File: src/rtl/pd_pkg.sv
// pd_pkg: shared types and constants for the PD core front end.
// Fetch bundle, reset PC, canonical NOP and fetch FSM states.
package pd_pkg;

    localparam int PD_AWIDTH = 32;
    localparam int PD_DWIDTH = 32;

    localparam logic [31:0] PD_BASE_ADDR = 32'h0100_0000;
    localparam logic [31:0] PD_NOP       = 32'h0000_0013;

    typedef struct packed {
        logic [PD_AWIDTH-1:0] pc;
        logic [PD_DWIDTH-1:0] insn;
    } fetch_entry_t;

    typedef enum logic [1:0] {
        S_BOOT,
        S_RUN,
        S_REDIR
    } fetch_state_e;

endpackage

File: src/rtl/sync_fifo.sv
// sync_fifo: small circular buffer with flush, occupancy count and head.
// Flush wins over a same-cycle push, so nothing survives a redirect.
module sync_fifo #(
    parameter type T     = logic,
    parameter int  DEPTH = 2
) (
    input  logic                         clk,
    input  logic                         reset,
    input  logic                         push,
    input  T                             push_data,
    input  logic                         pop,
    input  logic                         flush,
    output logic [$clog2(DEPTH+1)-1:0]   count,
    output T                             head
);
    localparam int CW = $clog2(DEPTH + 1);
    localparam int PW = (DEPTH > 1) ? $clog2(DEPTH) : 1;

    T               mem [DEPTH];
    logic [PW-1:0]  rd_ptr;
    logic [PW-1:0]  wr_ptr;

    function automatic logic [PW-1:0] bump(input logic [PW-1:0] p);
        return (p == PW'(DEPTH - 1)) ? '0 : p + PW'(1);
    endfunction

    // storage, pointers and occupancy
    always_ff @(posedge clk or posedge reset) begin
        if (reset) begin
            rd_ptr <= '0;
            wr_ptr <= '0;
            count  <= '0;
            for (int i = 0; i < DEPTH; i++) begin
                mem[i] <= '0;
            end
        end else if (flush) begin
            rd_ptr <= '0;
            wr_ptr <= '0;
            count  <= '0;
        end else begin
            if (push) begin
                mem[wr_ptr] <= push_data;
                wr_ptr      <= bump(wr_ptr);
            end
            if (pop) begin
                rd_ptr <= bump(rd_ptr);
            end
            count <= count + CW'(push) - CW'(pop);
        end
    end

    assign head = mem[rd_ptr];

endmodule

File: src/rtl/fetch_stage.sv
// fetch_stage: owns the PC and issues reads to a 1-cycle imem.
// Responses land in a small buffer that feeds decode over valid/ready.
module fetch_stage
    import pd_pkg::*;
#(
    parameter int                AWIDTH    = PD_AWIDTH,
    parameter int                DWIDTH    = PD_DWIDTH,
    parameter logic [AWIDTH-1:0] BASE_ADDR = PD_BASE_ADDR,
    parameter int                DEPTH     = 2
) (
    input  logic              clk,
    input  logic              reset,
    output logic              imem_req_o,
    output logic [AWIDTH-1:0] imem_addr_o,
    input  logic [DWIDTH-1:0] imem_data_i,
    input  logic              redirect_i,
    input  logic [AWIDTH-1:0] redirect_pc_i,
    output logic              f_valid_o,
    input  logic              f_ready_i,
    output logic [AWIDTH-1:0] f_pc_o,
    output logic [DWIDTH-1:0] f_insn_o
);
    localparam int CW = $clog2(DEPTH + 1);

    fetch_state_e      state;
    fetch_state_e      state_nxt;
    logic [AWIDTH-1:0] pc_q;
    logic [AWIDTH-1:0] inflight_pc_q;
    logic              inflight_q;
    logic              pop;
    logic [CW-1:0]     count;
    logic [CW:0]       occupancy;
    logic              credit_ok;
    fetch_entry_t      push_entry;
    fetch_entry_t      head;

    // fetch state register
    always_ff @(posedge clk or posedge reset) begin
        if (reset) begin
            state <= S_BOOT;
        end else begin
            state <= state_nxt;
        end
    end

    // a redirect always parks the FSM for one cycle in S_REDIR
    always_comb begin
        state_nxt = state;
        unique case (state)
            S_BOOT:  state_nxt = redirect_i ? S_REDIR : S_RUN;
            S_RUN:   state_nxt = redirect_i ? S_REDIR : S_RUN;
            S_REDIR: state_nxt = redirect_i ? S_REDIR : S_RUN;
            default: state_nxt = S_BOOT;
        endcase
    end

    // credit check: buffered + in-flight, less what leaves this cycle
    always_comb begin
        occupancy = {1'b0, count}
                  + (CW + 1)'(inflight_q)
                  - (CW + 1)'(pop);
        credit_ok = occupancy < (CW + 1)'(DEPTH);
    end

    // request only while running, never in a redirect cycle
    always_comb begin
        imem_req_o = 1'b0;
        if (state == S_RUN && !redirect_i) begin
            imem_req_o = credit_ok;
        end
    end

    assign imem_addr_o = pc_q;

    // PC: redirect target is word-aligned, otherwise advance on issue
    always_ff @(posedge clk or posedge reset) begin
        if (reset) begin
            pc_q <= BASE_ADDR;
        end else if (redirect_i) begin
            pc_q <= redirect_pc_i & ~AWIDTH'(3);
        end else if (imem_req_o) begin
            pc_q <= pc_q + AWIDTH'(4);
        end
    end

    // in-flight tracking; a redirect clears it so the reply is dropped
    always_ff @(posedge clk or posedge reset) begin
        if (reset) begin
            inflight_q    <= 1'b0;
            inflight_pc_q <= '0;
        end else begin
            inflight_q <= imem_req_o;
            if (imem_req_o) begin
                inflight_pc_q <= pc_q;
            end
        end
    end

    assign push_entry.pc   = inflight_pc_q;
    assign push_entry.insn = imem_data_i;
    assign pop             = f_valid_o & f_ready_i;

    sync_fifo #(
        .T     (fetch_entry_t),
        .DEPTH (DEPTH)
    ) u_buf (
        .clk       (clk),
        .reset     (reset),
        .push      (inflight_q),
        .push_data (push_entry),
        .pop       (pop),
        .flush     (redirect_i),
        .count     (count),
        .head      (head)
    );

    assign f_valid_o = (count != '0);
    assign f_pc_o    = f_valid_o ? head.pc   : '0;
    assign f_insn_o  = f_valid_o ? head.insn : '0;

endmodule
File: config.mk
export PLATFORM = asap7
export DESIGN_NAME = fetch_stage
export DESIGN_NICKNAME = d
export VERILOG_FILES = /design/src/rtl/pd_pkg.sv /design/src/rtl/sync_fifo.sv /design/src/rtl/fetch_stage.sv
export SDC_FILE = /design/constraint.sdc
export NUM_CORES = 1
export LEC_CHECK = 0
export CAP_MARGIN = 10
export CORE_ASPECT_RATIO = 0.9
export CORE_MARGIN = 2
export CORE_UTILIZATION = 45
export CORNER = TC
export DETAILED_ROUTE_END_ITERATION = 8
export DONT_BUFFER_PORTS = 1
export SYNTH_ARGS = -nofsm -noshare
export SYNTH_HDL_FRONTEND = slang
export SYNTH_SLANG_ARGS = --single-unit
File: constraint.sdc
# times in ps, capacitances in fF
create_clock -name clk -period 765 [get_ports clk]
set_input_delay 38.25 -clock clk [delete_from_list [all_inputs] [get_ports clk]]
set_output_delay 38.25 -clock clk [all_outputs]
set_load 1 [all_outputs]
---- Word-level counts from Yosys, hierarchy flattened ----
Index checks and enable logic that the tools add are counted.
storage, ports and cells
  RAM bits ................................ 0
  memories kept ........................... 0
  input port bits ......................... 68
  bits in read-only memories .............. 0
  latch bits .............................. 0
  output and inout bits ................... 98
  register bits ........................... 199
  logic and storage cells ................. 58
cells by class
  $mul .................................... 0
  shifts and indexed selects .............. 0
  equal/unequal tests ..................... 2
  bitwise logic cells ..................... 4
  reductions and logical operators ........ 10
  muxes and demuxes ....................... 20
  $lt $le $gt $ge ......................... 4
  add/subtract/negate cells ............... 7
  div/mod/pow operators ................... 0
operator list
  cell                                                       count
  two-way mux 64 bit                                         4
  bitwise mux 128 bit                                        1
  two-way mux 32 bit                                         4
  demux 64 bit (select 1 bit)                                1
  adder 32 x 3 -> 32 bit (second input constant)             1
  nonzero test 2 bit                                         4
  two-way mux 1 bit                                          7
  two-way mux 2 bit                                          3
  greater-or-equal comparator 2 bit (second input constant)  2
  inverter 1 -> 2 bit                                        2
  adder 2 x 1 -> 3 bit                                       1
  < comparator 3 x 2 -> 1 bit (second input constant)        1
  OR reduction 3 bit                                         1
  subtractor 3 x 1 -> 3 bit                                  1
  adder 1 bit (second input constant)                        2
  adder 2 x 1 -> 2 bit                                       1
  == test 2 x 1 -> 1 bit (second input constant)             1
  == test 2 bit (second input constant)                      1
  logical AND 1 bit                                          2
  logical NOT 2 bit                                          1
  < comparator 2 x 1 -> 1 bit (second input constant)        1
  AND reduction 2 bit                                        1
  subtractor 2 x 1 -> 2 bit                                  1
  AND 1 bit                                                  1
  other kinds (2)                                            2

---- Depth between registers and ports, before layout ----
Gate-level depths: netlist of the first run.
  depth after elaboration ................. 7
  gate-level depth with buffers ........... 8
  gate-level depth less buffers ........... 6

---- Cells and area by module ----
A second synthesis of the first run with hierarchy kept.
unflattened totals
  cell total of the unflattened synthesis .. 1094
  area total of the unflattened synthesis .. 156.400 µm²
modules (own cells, without submodules)
  module       seq. area each (µm²)  cells an instance  times used  area an instance (µm²)
  sync_fifo    50.039                644                1           97.671
  fetch_stage  23.882                450                1           58.728

---- Worst setup path before layout of the first run ----
No wires, ideal clock.
  path kind ............................... reg2reg
  start point ............................. register pc_q[4], in the netlist imem_addr_o[4]
  end point ............................... register pc_q[14], in the netlist imem_addr_o[14]
  data arrival time ....................... 277.1 ps
  required time ........................... 745.9 ps
  library setup time ...................... 19.1 ps
  buffers on the path ..................... 1
  setup slack ............................. 468.8 ps
  period minus slack after synthesis ...... 296.2 ps
  cell stages (with the launch flop) ...... 7
  cells stage by stage .................... DFFASRHQNx1 > OR3x1 > OR4x1 > BUFx2 > OR5x1 > XNOR2x2 > AO21x1
on the way
  cells in the longest elaborated chain, start to end .. 3
RTL lines
  element                   RTL line           source
  start: declaration        fetch_stage.sv:27  logic [AWIDTH-1:0] pc_q;
  start signal: assignment  fetch_stage.sv:80  pc_q <= redirect_pc_i & ~AWIDTH'(3);
  start signal: assignment  fetch_stage.sv:82  pc_q <= pc_q + AWIDTH'(4);
  adder 32 x 3 -> 32 bit    fetch_stage.sv:82
  two-way mux 32 bit        fetch_stage.sv:81  end else if (imem_req_o) begin
  two-way mux 32 bit        fetch_stage.sv:79  end else if (redirect_i) begin
Every way passes these cells. The select of a mux whose other input is x is not followed.
A chain may end at the register's enable or synchronous reset.

---- Worst setup path after layout of the first run ----
  start point ............................. register inflight_q
  end point ............................... output imem_req_o
on the way
  cells in the longest elaborated chain, start to end .. 4
RTL lines
  element                      RTL line           source
  start: declaration           fetch_stage.sv:29  logic inflight_q;
  start signal: assignment     fetch_stage.sv:92  inflight_q <= imem_req_o;
  adder 2 x 1 -> 3 bit         fetch_stage.sv:60  + (CW + 1)'(inflight_q)
  subtractor 3 x 1 -> 3 bit    fetch_stage.sv:61  - (CW + 1)'(pop);
  < comparator 3 x 2 -> 1 bit  fetch_stage.sv:62  credit_ok = occupancy < (CW + 1)'(DEPTH);
  two-way mux 1 bit            fetch_stage.sv:68  if (state == S_RUN && !redirect_i) begin
  end: declaration             fetch_stage.sv:13  output logic imem_req_o,
Every way passes these cells.

==> qor.txt, run 1 <==
status - finished with violations
failing checks - slew limit
RSZ-0062 raised after global routing - no
Internal Dissipation - 0.0006011 W
first-pass GRT wire length - 4895 um
worst-path fanout max - 28
Non-Filler Instances - 1,445
Boundary Pins - 166
GRT overflow - 0
Area contributors post-synth - DFFASRHQNx1, NAND2x1, OA21x2
sw frac - 29.13%
Post-CTS Setup Inserts - 0
Clk pwr share - 29.3%
synthesized flop and latch total - 191
Max Clock Skew - 6.174 ps
pin count of the biggest net entering global routing - 99
Tcrit/Tclk final - 60.62%
M2 WL - 1278 um
Critical Path RT - 727 ps
Worst-Skew Late Latency - 87 ps
setup TNS - 0 ps
Hold WC Path Type - in2async
Cell Rows - 61
Seq/Total Area, Yosys - 50.75%
Clock Tree Root - BUFx4
Max-slew headroom - -0.8669%
Syn Std Cell Area - 142.7 sq um
Die Y - 20.89 um
fmax - 2.156 GHz
CTS tree - done
H-tree levels - 4
CORE AREA - 307.7 sq um
top cell type's share of synthesized area - 50.75%
detailed placement HPWL - 2003 um
Sink Count - 191
CTS Hold Bufs - 192
share of layout cells above drive strength 1 - 41.42%
Diodes inserted - 0
max-slew violation count - 11
MaxCap Viol Count - 0
DR WL/cell - 2.194 um
drt first pass iters - 4
Final Setup Violations - 0
Worst-Margin Slew - 322.8 ps
Yosys cell types - 28
# port buffers - 0
DR iter-0 viols - 286
asr flop ratio synth - 100.0%
Lkg Pwr - 120.8 nW
wirelength, routed - 3171 um
Post-Place Cells - 1,220
most frequently used flop master after synthesis - DFFASRHQNx1
starting density of the core - 46.36%
sw power - 0.0002472 W
M4 WL - 344 um
synth cell count leaders - DFFASRHQNx1, NAND2x1, OA21x2
GRT Overall Usage - 8.041%
routability cong. - 0.5290
Detail Route Antenna Nets - 0
# fillers - 1,646
critical path's slowest cell - DFFASRHQNx1
VDD IR-drop max - 1.945 mV
Reg area - 72.40 sq um
Power Density - 4989 nW/um^2
Final nets - 1,378
area of the multi-input gates - 60.46 sq um
mean area per synthesized cell - 0.1474 sq um
vias per inst - 6.891
max incr delay on CP - 82 ps
Die ar. - 475.6 sq um
endpoint class of the critical path - primary output
clock slew at reported path FFs - 17 ps
most numerous cell in the Yosys netlist - DFFASRHQNx1
Vias - 9,958
top cell family by delay on the critical path - compound AO/OA/AOI/OAI gates
Reg power frac - 47.0%
WL M3 - 1469 um
area delta synth->final - 19.20%
Chip Width - 22.77 um
TritonCTS buffer count - 17
# DRC - 0
crit start category - flip-flop
Final Critical Period - 463.8 ps
worst path cell trace - OA21x2 > AOI21x1 > OR3x1 > BUFx3 > INVx2
post-cts sizing count - 0
Hold Fails Final Rpt - 0
worst-case clock buffer depth - 2
top cell type by total area after synthesis - DFFASRHQNx1
vias in the first global route - 8,852
worst path bufs/invs - 2
number of synthesis warnings - 1
kind of critical path - reg2out
WP data arrival - 426 ps
Logic pwr share - 23.8%
Cells after Synth - 968
==> registers in the layout, indices dropped and copies added, names as in the netlist <==
signal / flops
imem_addr_o: 30
u_buf.mem: 124
inflight_q: 1
u_buf.count: 2
u_buf.rd_ptr: 1
u_buf.wr_ptr: 1
inflight_pc_q: 30
state: 2
==> per-layer routing <==
metal | share of wire (%) | GRT usage (%) | vias up
M1 | - | - | 3670
M2 | 40 | 19.25 | 5652
M3 | 46 | 15.26 | 542
M4 | 11 | 3.546 | 94
M5 | 2.5 | 1.484 | 0
M6 | 0 | 0 | 0
M7 | 0 | 0 | -
==> cells by family (layout without fill, tap and decap cells) <==
family | Yosys count | count (layout) | share of synthesized area (%)
other cells | 2 | 195 | 0.06132
xor+xnor | 23 | 23 | 2.616
simple gates | 312 | 312 | 19.63
flops | 191 | 191 | 50.75
compound gates | 267 | 267 | 20.13
buf+inv | 173 | 335 | 6.806
==> per-stage QoR <==
stage	util [%]	hold slack (ps)	power, W	cell area (sq um)	worst slack [ps]
after floorplan	-	46.68	0.0005589	151.1	1.200
after global placement	48.87	44.60	0.0005737	150.4	359.5
after global routing	55.26	0.5981	0.0008770	170.1	283.1
final	55.26	4.401	0.0008484	170.1	301.2
after detailed placement	48.87	45.13	0.0005757	150.4	358.6
after CTS	55.24	0.3359	0.0008528	170.0	301.4
==> power groups by stage <==
stage	clock network, W	logic (W)	registers [W]
after global routing	0.000260	0.000215	0.000403
after floorplan	0	0.000158	0.000401
final	0.000248	0.000202	0.000399
after global placement	0	0.000169	0.000405
after detailed placement	0	0.000170	0.000405
after CTS	0.000252	0.000202	0.000399
==> worst register-to-register path, delay by kind of cell, from the launching register on <==
kind | cells | stage delay (ps)
simple gates | 2 | 83
flops | 1 | 82
compound gates | 3 | 133
buf+inv | 3 | 130
==> layout by cell type (no fill, tap or decap), drive strengths merged, types with 22 or more instances in the layout <==
master / netlist / routed
AND2: 53 / 53
AO21: 28 / 28
AOI21: 32 / 32
BUF: 72 / 229
DFFASRHQN: 191 / 191
INV: 101 / 106
NAND2: 155 / 155
OA21: 130 / 130
OA211: 63 / 63
OR2: 46 / 46
TIEHI: 1 / 191
XNOR2: 22 / 22
==> layout make-up <==
| class | count | share of cell area [%] |
|---|---|---|
| sequential | 191 | 42.58 |
| timing repair buffer | 202 | 8.839 |
| inverter | 101 | 2.632 |
| multi-input combinational | 602 | 35.55 |
| tap | 122 | 2.092 |
| clock buffer | 27 | 3.035 |
| clock inverter | 5 | 0.2572 |
| tie | 195 | 5.015 |
==> worst paths after layout <==
check / from / end / slack, ps / cells past startpoint
worst max-delay path: inflight_q / imem_req_o / 301 / 5
worst min-delay path: reset / u_buf.mem[5] / 4 / 4
worst max register to register: inflight_q / imem_addr_o[25] / 330 / 8
worst min register to register: u_buf.mem[125] / u_buf.mem[125] / 58 / 1
max in group asynchronous: reset / inflight_pc_q[28] / 576 / 5
min in group clk: redirect_pc_i[22] / imem_addr_o[22] / 6 / 4
(Power assumes the default switching activity.)
==> run 2: changes to the inputs <==
==> constraint.sdc (replaced) <==
# times in ps, capacitances in fF
create_clock -name clk -period 380 [get_ports clk]
set_input_delay 19 -clock clk [delete_from_list [all_inputs] [get_ports clk]]
set_output_delay 19 -clock clk [all_outputs]
set_load 1 [all_outputs]
==> qor.txt, run 2 (same netlist as run 1, synthesis figures left out) <==
M2 WL - 1299 um (was 1278 um)
RSZ-0062 raised after global routing - no (unchanged)
worst path cell trace - OR3x1 > OR4x1 > OR5x1 > XNOR2x2 > AO21x1 > BUFx2 (was OA21x2 > AOI21x1 > OR3x1 > BUFx3 > INVx2)
Chip Width - 22.77 um (unchanged)
Reg area - 72.40 sq um (unchanged)
Max-slew headroom - 43.98% (was -0.8669%)
DR WL/cell - 2.141 um (was 2.194 um)
Post-CTS Setup Inserts - 0 (unchanged)
Clock Tree Root - BUFx4 (unchanged)
MaxCap Viol Count - 0 (unchanged)
Vias - 10.24k (was 9,958)
worst-path fanout max - 21 (was 28)
M4 WL - 348 um (was 344 um)
WP data arrival - 432 ps (was 426 ps)
Diodes inserted - 0 (unchanged)
worst path bufs/invs - 1 (was 2)
Final nets - 1,458 (was 1,378)
# DRC - 0 (unchanged)
max incr delay on CP - 90 ps (was 82 ps)
GRT overflow - 0 (unchanged)
Lkg Pwr - 127.2 nW (was 120.8 nW)
Final Setup Violations - 0 (unchanged)
Sink Count - 191 (unchanged)
GRT Overall Usage - 8.250% (was 8.041%)
TritonCTS buffer count - 17 (unchanged)
vias in the first global route - 9,188 (was 8,852)
VDD IR-drop max - 3.576 mV (was 1.945 mV)
max-slew violation count - 0 (was 11)
Power Density - 9643 nW/um^2 (was 4989 nW/um^2)
Hold Fails Final Rpt - 0 (unchanged)
area of the multi-input gates - 60.46 sq um (unchanged)
WL M3 - 1550 um (was 1469 um)
Final Critical Period - 364.3 ps
Reg with most FFs - u_buf.mem (unchanged)
top cell family by delay on the critical path - simple AND/OR/NAND/NOR gates (was compound AO/OA/AOI/OAI gates)
Tcrit/Tclk final - 95.87%
Detail Route Antenna Nets - 0 (unchanged)
pin count of the biggest net entering global routing - 95 (was 99)
CTS tree - done (unchanged)
drt first pass iters - 4 (unchanged)
share of layout cells above drive strength 1 - 44.76% (was 41.42%)
worst-case clock buffer depth - 2 (unchanged)
clock slew at reported path FFs - 18 ps (was 17 ps)
H-tree levels - 4 (unchanged)
# fillers - 1,690 (was 1,646)
fmax - 2.745 GHz
DR iter-0 viols - 205 (was 286)
wirelength, routed - 3265 um (was 3171 um)
Critical Path RT - 448 ps (was 727 ps)
CTS Hold Bufs - 252 (was 192)
area delta synth->final - 23.37% (was 19.20%)
Largest register FFs - 124 (unchanged)
kind of critical path - reg2reg (was reg2out)
crit start category - flip-flop (unchanged)
routability cong. - 0.5290 (unchanged)
detailed placement HPWL - 2049 um (was 2003 um)
Worst-Margin Slew - 179.3 ps (was 322.8 ps)
first-pass GRT wire length - 5004 um (was 4895 um)
Hold WC Path Type - in2async (unchanged)
status - finished clean (was finished with violations)
Worst-Skew Late Latency - 87 ps (about the same)
# port buffers - 0 (unchanged)
Post-Place Cells - 1,226 (was 1,220)
Die Y - 20.89 um (unchanged)
vias per inst - 6.713 (was 6.891)
most common cell after layout, fill and taps aside - BUFx2 (unchanged)
Non-Filler Instances - 1,525 (was 1,445)
Cell Rows - 61 (unchanged)
starting density of the core - 46.36% (unchanged)
endpoint class of the critical path - flip-flop (was primary output)
Finished Cell Area - 176.0 sq um (was 170.1 sq um)
Area after DPL - 151.2 sq um (was 150.4 sq um)
setup TNS - 0 ps (unchanged)
most frequent cells in the layout - BUFx2, DFFASRHQNx1, TIEHIx1 (unchanged)
Boundary Pins - 166 (unchanged)
critical path's slowest cell - OR4x1 (was DFFASRHQNx1)
Max Clock Skew - 6.598 ps (was 6.174 ps)
Die ar. - 475.6 sq um (unchanged)
CORE AREA - 307.7 sq um (unchanged)
run 2: through the flow:
step / power [W] / setup WS, ps / hold slack, ps / util (%)
finish: 0.001697 / 15.70 / 3.007 / 57.20
detailed placement: 0.001160 / 41.77 / 24.60 / 49.14
CTS: 0.001703 / 20.09 / -4.191 / 56.84
global placement: 0.001156 / 43.68 / 25.07 / 49.14
floorplan: 0.001121 / 83.78 / 27.43 / -
global route: 0.001756 / 7.413 / 0.06743 / 57.20
run 2: power by group:
group | switching (W) | total, W | leakage (nW) | internal (W)
sequential | 0.000101 | 0.000802 | 33.8 | 0.000701
combinational | 0.000185 | 0.000423 | 85.9 | 0.000238
clock | 0.000226 | 0.000472 | 7.46 | 0.000246
run 2: worst paths after layout:
check                           startpoint              end  slack [ps]  depth (start not counted)
min in group clk           imem_data_i[11]    u_buf.mem[11]           6                          5
max reg2reg                 imem_addr_o[4]  imem_addr_o[21]          16                          6
max in group asynchronous            reset  imem_addr_o[24]         265                          5
max                         imem_addr_o[4]  imem_addr_o[21]          16                          6
min reg2reg                 u_buf.mem[124]   u_buf.mem[124]          58                          1
min                                  reset    u_buf.mem[92]           3                          5
run 2: per-layer routing:
metal | track usage (%) | part of all wire [%]
M2 | 19.83 | 40
M3 | 16.03 | 47
M4 | 3.193 | 11
M5 | 1.409 | 2.0
M6 | 0 | 0
M7 | 0 | 0
run 2: area by class of cell:
type | count | share of cell area, %
flip-flops and latches | 191 | 41.14
clock inverters | 10 | 0.5219
well taps | 122 | 2.021
repair buffers | 282 | 12.13
inverters | 101 | 2.551
clock buffers | 22 | 2.444
multi-input cells | 602 | 34.35
tie cells | 195 | 4.846
run 2: worst min-delay path: cells and delay by family:
| family | cells | cell delay [ps] |
|---|---|---|
| buffers and inverters | 5 | 101 |
==> run 3: changes to the inputs <==
--- a/config.mk
+++ b/config.mk
@@ -12,6 +12,7 @@
 export CORNER = TC
 export DETAILED_ROUTE_END_ITERATION = 8
 export DONT_BUFFER_PORTS = 1
+export PLACE_DENSITY = 0.64
 export SYNTH_ARGS = -nofsm -noshare
 export SYNTH_HDL_FRONTEND = slang
 export SYNTH_SLANG_ARGS = --single-unit
==> constraint.sdc (replaced) <==
# times in ps, capacitances in fF
create_clock -name clk -period 380 [get_ports clk]
set_input_delay 38 -clock clk [delete_from_list [all_inputs] [get_ports clk]]
set_output_delay 38 -clock clk [all_outputs]
set_load 1 [all_outputs]
==> qor.txt, run 3 (same netlist as run 1, synthesis figures left out) <==
status - finished clean (unchanged)
Diodes inserted - 0 (unchanged)
setup TNS - 0 ps (unchanged)
vias per inst - 6.808 (was 6.713)
kind of critical path - reg2reg (unchanged)
Die ar. - 475.6 sq um (unchanged)
Lkg Pwr - 123.5 nW (was 127.2 nW)
worst-path fanout max - 21 (unchanged)
critical path's slowest cell - OR4x1 (unchanged)
register-to-register setup slack - 15 ps (was 16 ps)
Worst-Margin Slew - 162.2 ps (was 179.3 ps)
detailed placement HPWL - 1991 um (was 2049 um)
VDD IR-drop max - 4.229 mV (was 3.576 mV)
most common cell after layout, fill and taps aside - BUFx2 (unchanged)
Final Critical Period - 364.7 ps (was 364.3 ps)
area delta synth->final - 20.34% (was 23.37%)
DR WL/cell - 2.139 um (was 2.141 um)
M4 WL - 347 um (was 348 um)
Final Setup Violations - 0 (unchanged)
reg2reg start - imem_addr_o[4] (unchanged)
post-route worst setup slack - 15.33 ps (was 15.70 ps)
vias in the first global route - 8,840 (was 9,188)
TritonCTS buffer count - 17 (unchanged)
pin count of the biggest net entering global routing - 123 (was 95)
routability cong. - 0.5363 (was 0.5290)
worst-case clock buffer depth - 2 (unchanged)
# DRC - 0 (unchanged)
max-slew violation count - 0 (unchanged)
Hold Fails Final Rpt - 0 (unchanged)
FF-to-FF path depth - 6 (unchanged)
Hold WC Path Type - in2async (unchanged)
H-tree levels - 4 (unchanged)
CORE AREA - 307.7 sq um (unchanged)
most frequent cells in the layout - BUFx2, DFFASRHQNx1, TIEHIx1 (unchanged)
wirelength, routed - 3117 um (was 3265 um)
WP data arrival - 433 ps (was 432 ps)
Max Clock Skew - 6.454 ps (was 6.598 ps)
endpoint class of the critical path - flip-flop (unchanged)
Die Y - 20.89 um (unchanged)
Max-slew headroom - 49.31% (was 43.98%)
Final nets - 1,390 (was 1,458)
Detail Route Antenna Nets - 0 (unchanged)
share of layout cells above drive strength 1 - 42.02% (was 44.76%)
max incr delay on CP - 91 ps (was 90 ps)
# port buffers - 0 (unchanged)
r2r endpoint - imem_addr_o[25] (was imem_addr_o[21])
Tcrit/Tclk final - 95.97% (was 95.87%)
GRT overflow - 0 (unchanged)
first-pass GRT wire length - 4835 um (was 5004 um)
starting density of the core - 46.36% (unchanged)
Boundary Pins - 166 (unchanged)
Critical Path RT - 448 ps (about the same)
crit start category - flip-flop (unchanged)
Chip Width - 22.77 um (unchanged)
Clock Tree Root - BUFx4 (unchanged)
Largest register FFs - 124 (unchanged)
Reg with most FFs - u_buf.mem (unchanged)
MaxCap Viol Count - 0 (unchanged)
Cell Rows - 61 (unchanged)
fmax - 2.742 GHz (was 2.745 GHz)
Worst-Skew Late Latency - 87 ps (about the same)
CTS tree - done (unchanged)
drt first pass iters - 4 (unchanged)
Vias - 9,919 (was 10.24k)
Sink Count - 191 (unchanged)
WL M3 - 1459 um (was 1550 um)
M2 WL - 1228 um (was 1299 um)
Power Density - 9854 nW/um^2 (was 9643 nW/um^2)
DP Worst Slack - 40.61 ps (was 41.77 ps)
RSZ-0062 raised after global routing - no (unchanged)
clock slew at reported path FFs - 18 ps (about the same)
DR iter-0 viols - 273 (was 205)
worst path cell trace - OR3x1 > OR4x1 > NOR2x1 > AND5x1 > AO221x1 > BUFx2 (was OR3x1 > OR4x1 > OR5x1 > XNOR2x2 > AO21x1 > BUFx2)
GRT Overall Usage - 7.960% (was 8.250%)
run 3: cell types whose count changed in the layout (fill, tap and decap cells not counted), sizes merged:
| cell | previous run | this run |
|---|---|---|
| BUF | 304 | 235 |
| CKINVDC | 0 | 1 |
run 3: repair_timing:
item                                    4_1_cts  5_1_grt
endpoints found under the setup margin        0       44
setup buffers                                 0        0
hold buffers                                194        5
hold endpoints to repair                    188        5
run 3: how the worst max path moves through the flow:
| stage | depth (start not counted) | slack, ps | startpoint | end |
|---|---|---|---|---|
| 5_1_grt | 3 | 0.9 | u_buf.count[0] | f_insn_o[13] |
| 3_3_place_gp | 5 | 42 | imem_addr_o[4] | imem_addr_o[21] |
| 4_1_cts | 5 | 12 | state[1] | imem_req_o |
| 2_1_floorplan | 6 | 84 | imem_addr_o[4] | imem_addr_o[14] |
| 6_report | 6 | 15 | imem_addr_o[4] | imem_addr_o[25] |
| 3_5_place_dp | 5 | 41 | imem_addr_o[4] | imem_addr_o[15] |
run 3: critical path, delay by kind of cell (launching register included):
family / cells / cell delay (ps)
AND/OR/NAND/NOR: 4 / 222
flip-flops: 1 / 78
AO/OA/AOI/OAI: 1 / 21
buffers and inverters: 1 / 19
run 3: layout make-up:
class | instances | area (sq um)
Fill cell | 1685 | 136.0
Multi-Input combinational cell | 602 | 60.52
Tap cell | 122 | 3.558
Inverter | 101 | 4.505
Sequential cell | 191 | 72.40
Timing Repair Buffer | 214 | 16.64
Clock inverter | 11 | 1.371
Clock buffer | 21 | 4.155
Tie cell | 195 | 8.529
run 3: power by group:
group	total, W	internal (W)	leakage, nW	switching, W
sequential	0.000802	0.000701	33.8	0.000101
clock	0.000480	0.000243	7.65	0.000236
combinational	0.000410	0.000229	82.1	0.000181
total	0.00169	0.00117	124	0.000518
run 3: per-stage QoR:
stage                     util, %  hold WS (ps)  instances  power, W  instance area (sq um)
after floorplan                 -         46.43       1161  0.001121                  151.1
after global placement      49.22         44.97       1226  0.001156                  151.5
after detailed placement    49.22         44.82       1226  0.001160                  151.5
after CTS                   55.64        0.2336       1452  0.001698                  171.2
after global routing        55.79       0.09270       1457  0.001750                  171.7
final                       55.79         5.874       1457  0.001692                  171.7
run 3: layer usage:
layer	up-vias	GRT usage (%)	part of all wire, %
M1	3693	-	-
M2	5558	18.92	39
M3	577	15.20	47
M4	91	3.488	11
M5	0	1.535	2.6
M6	0	0	0
M7	-	0	0
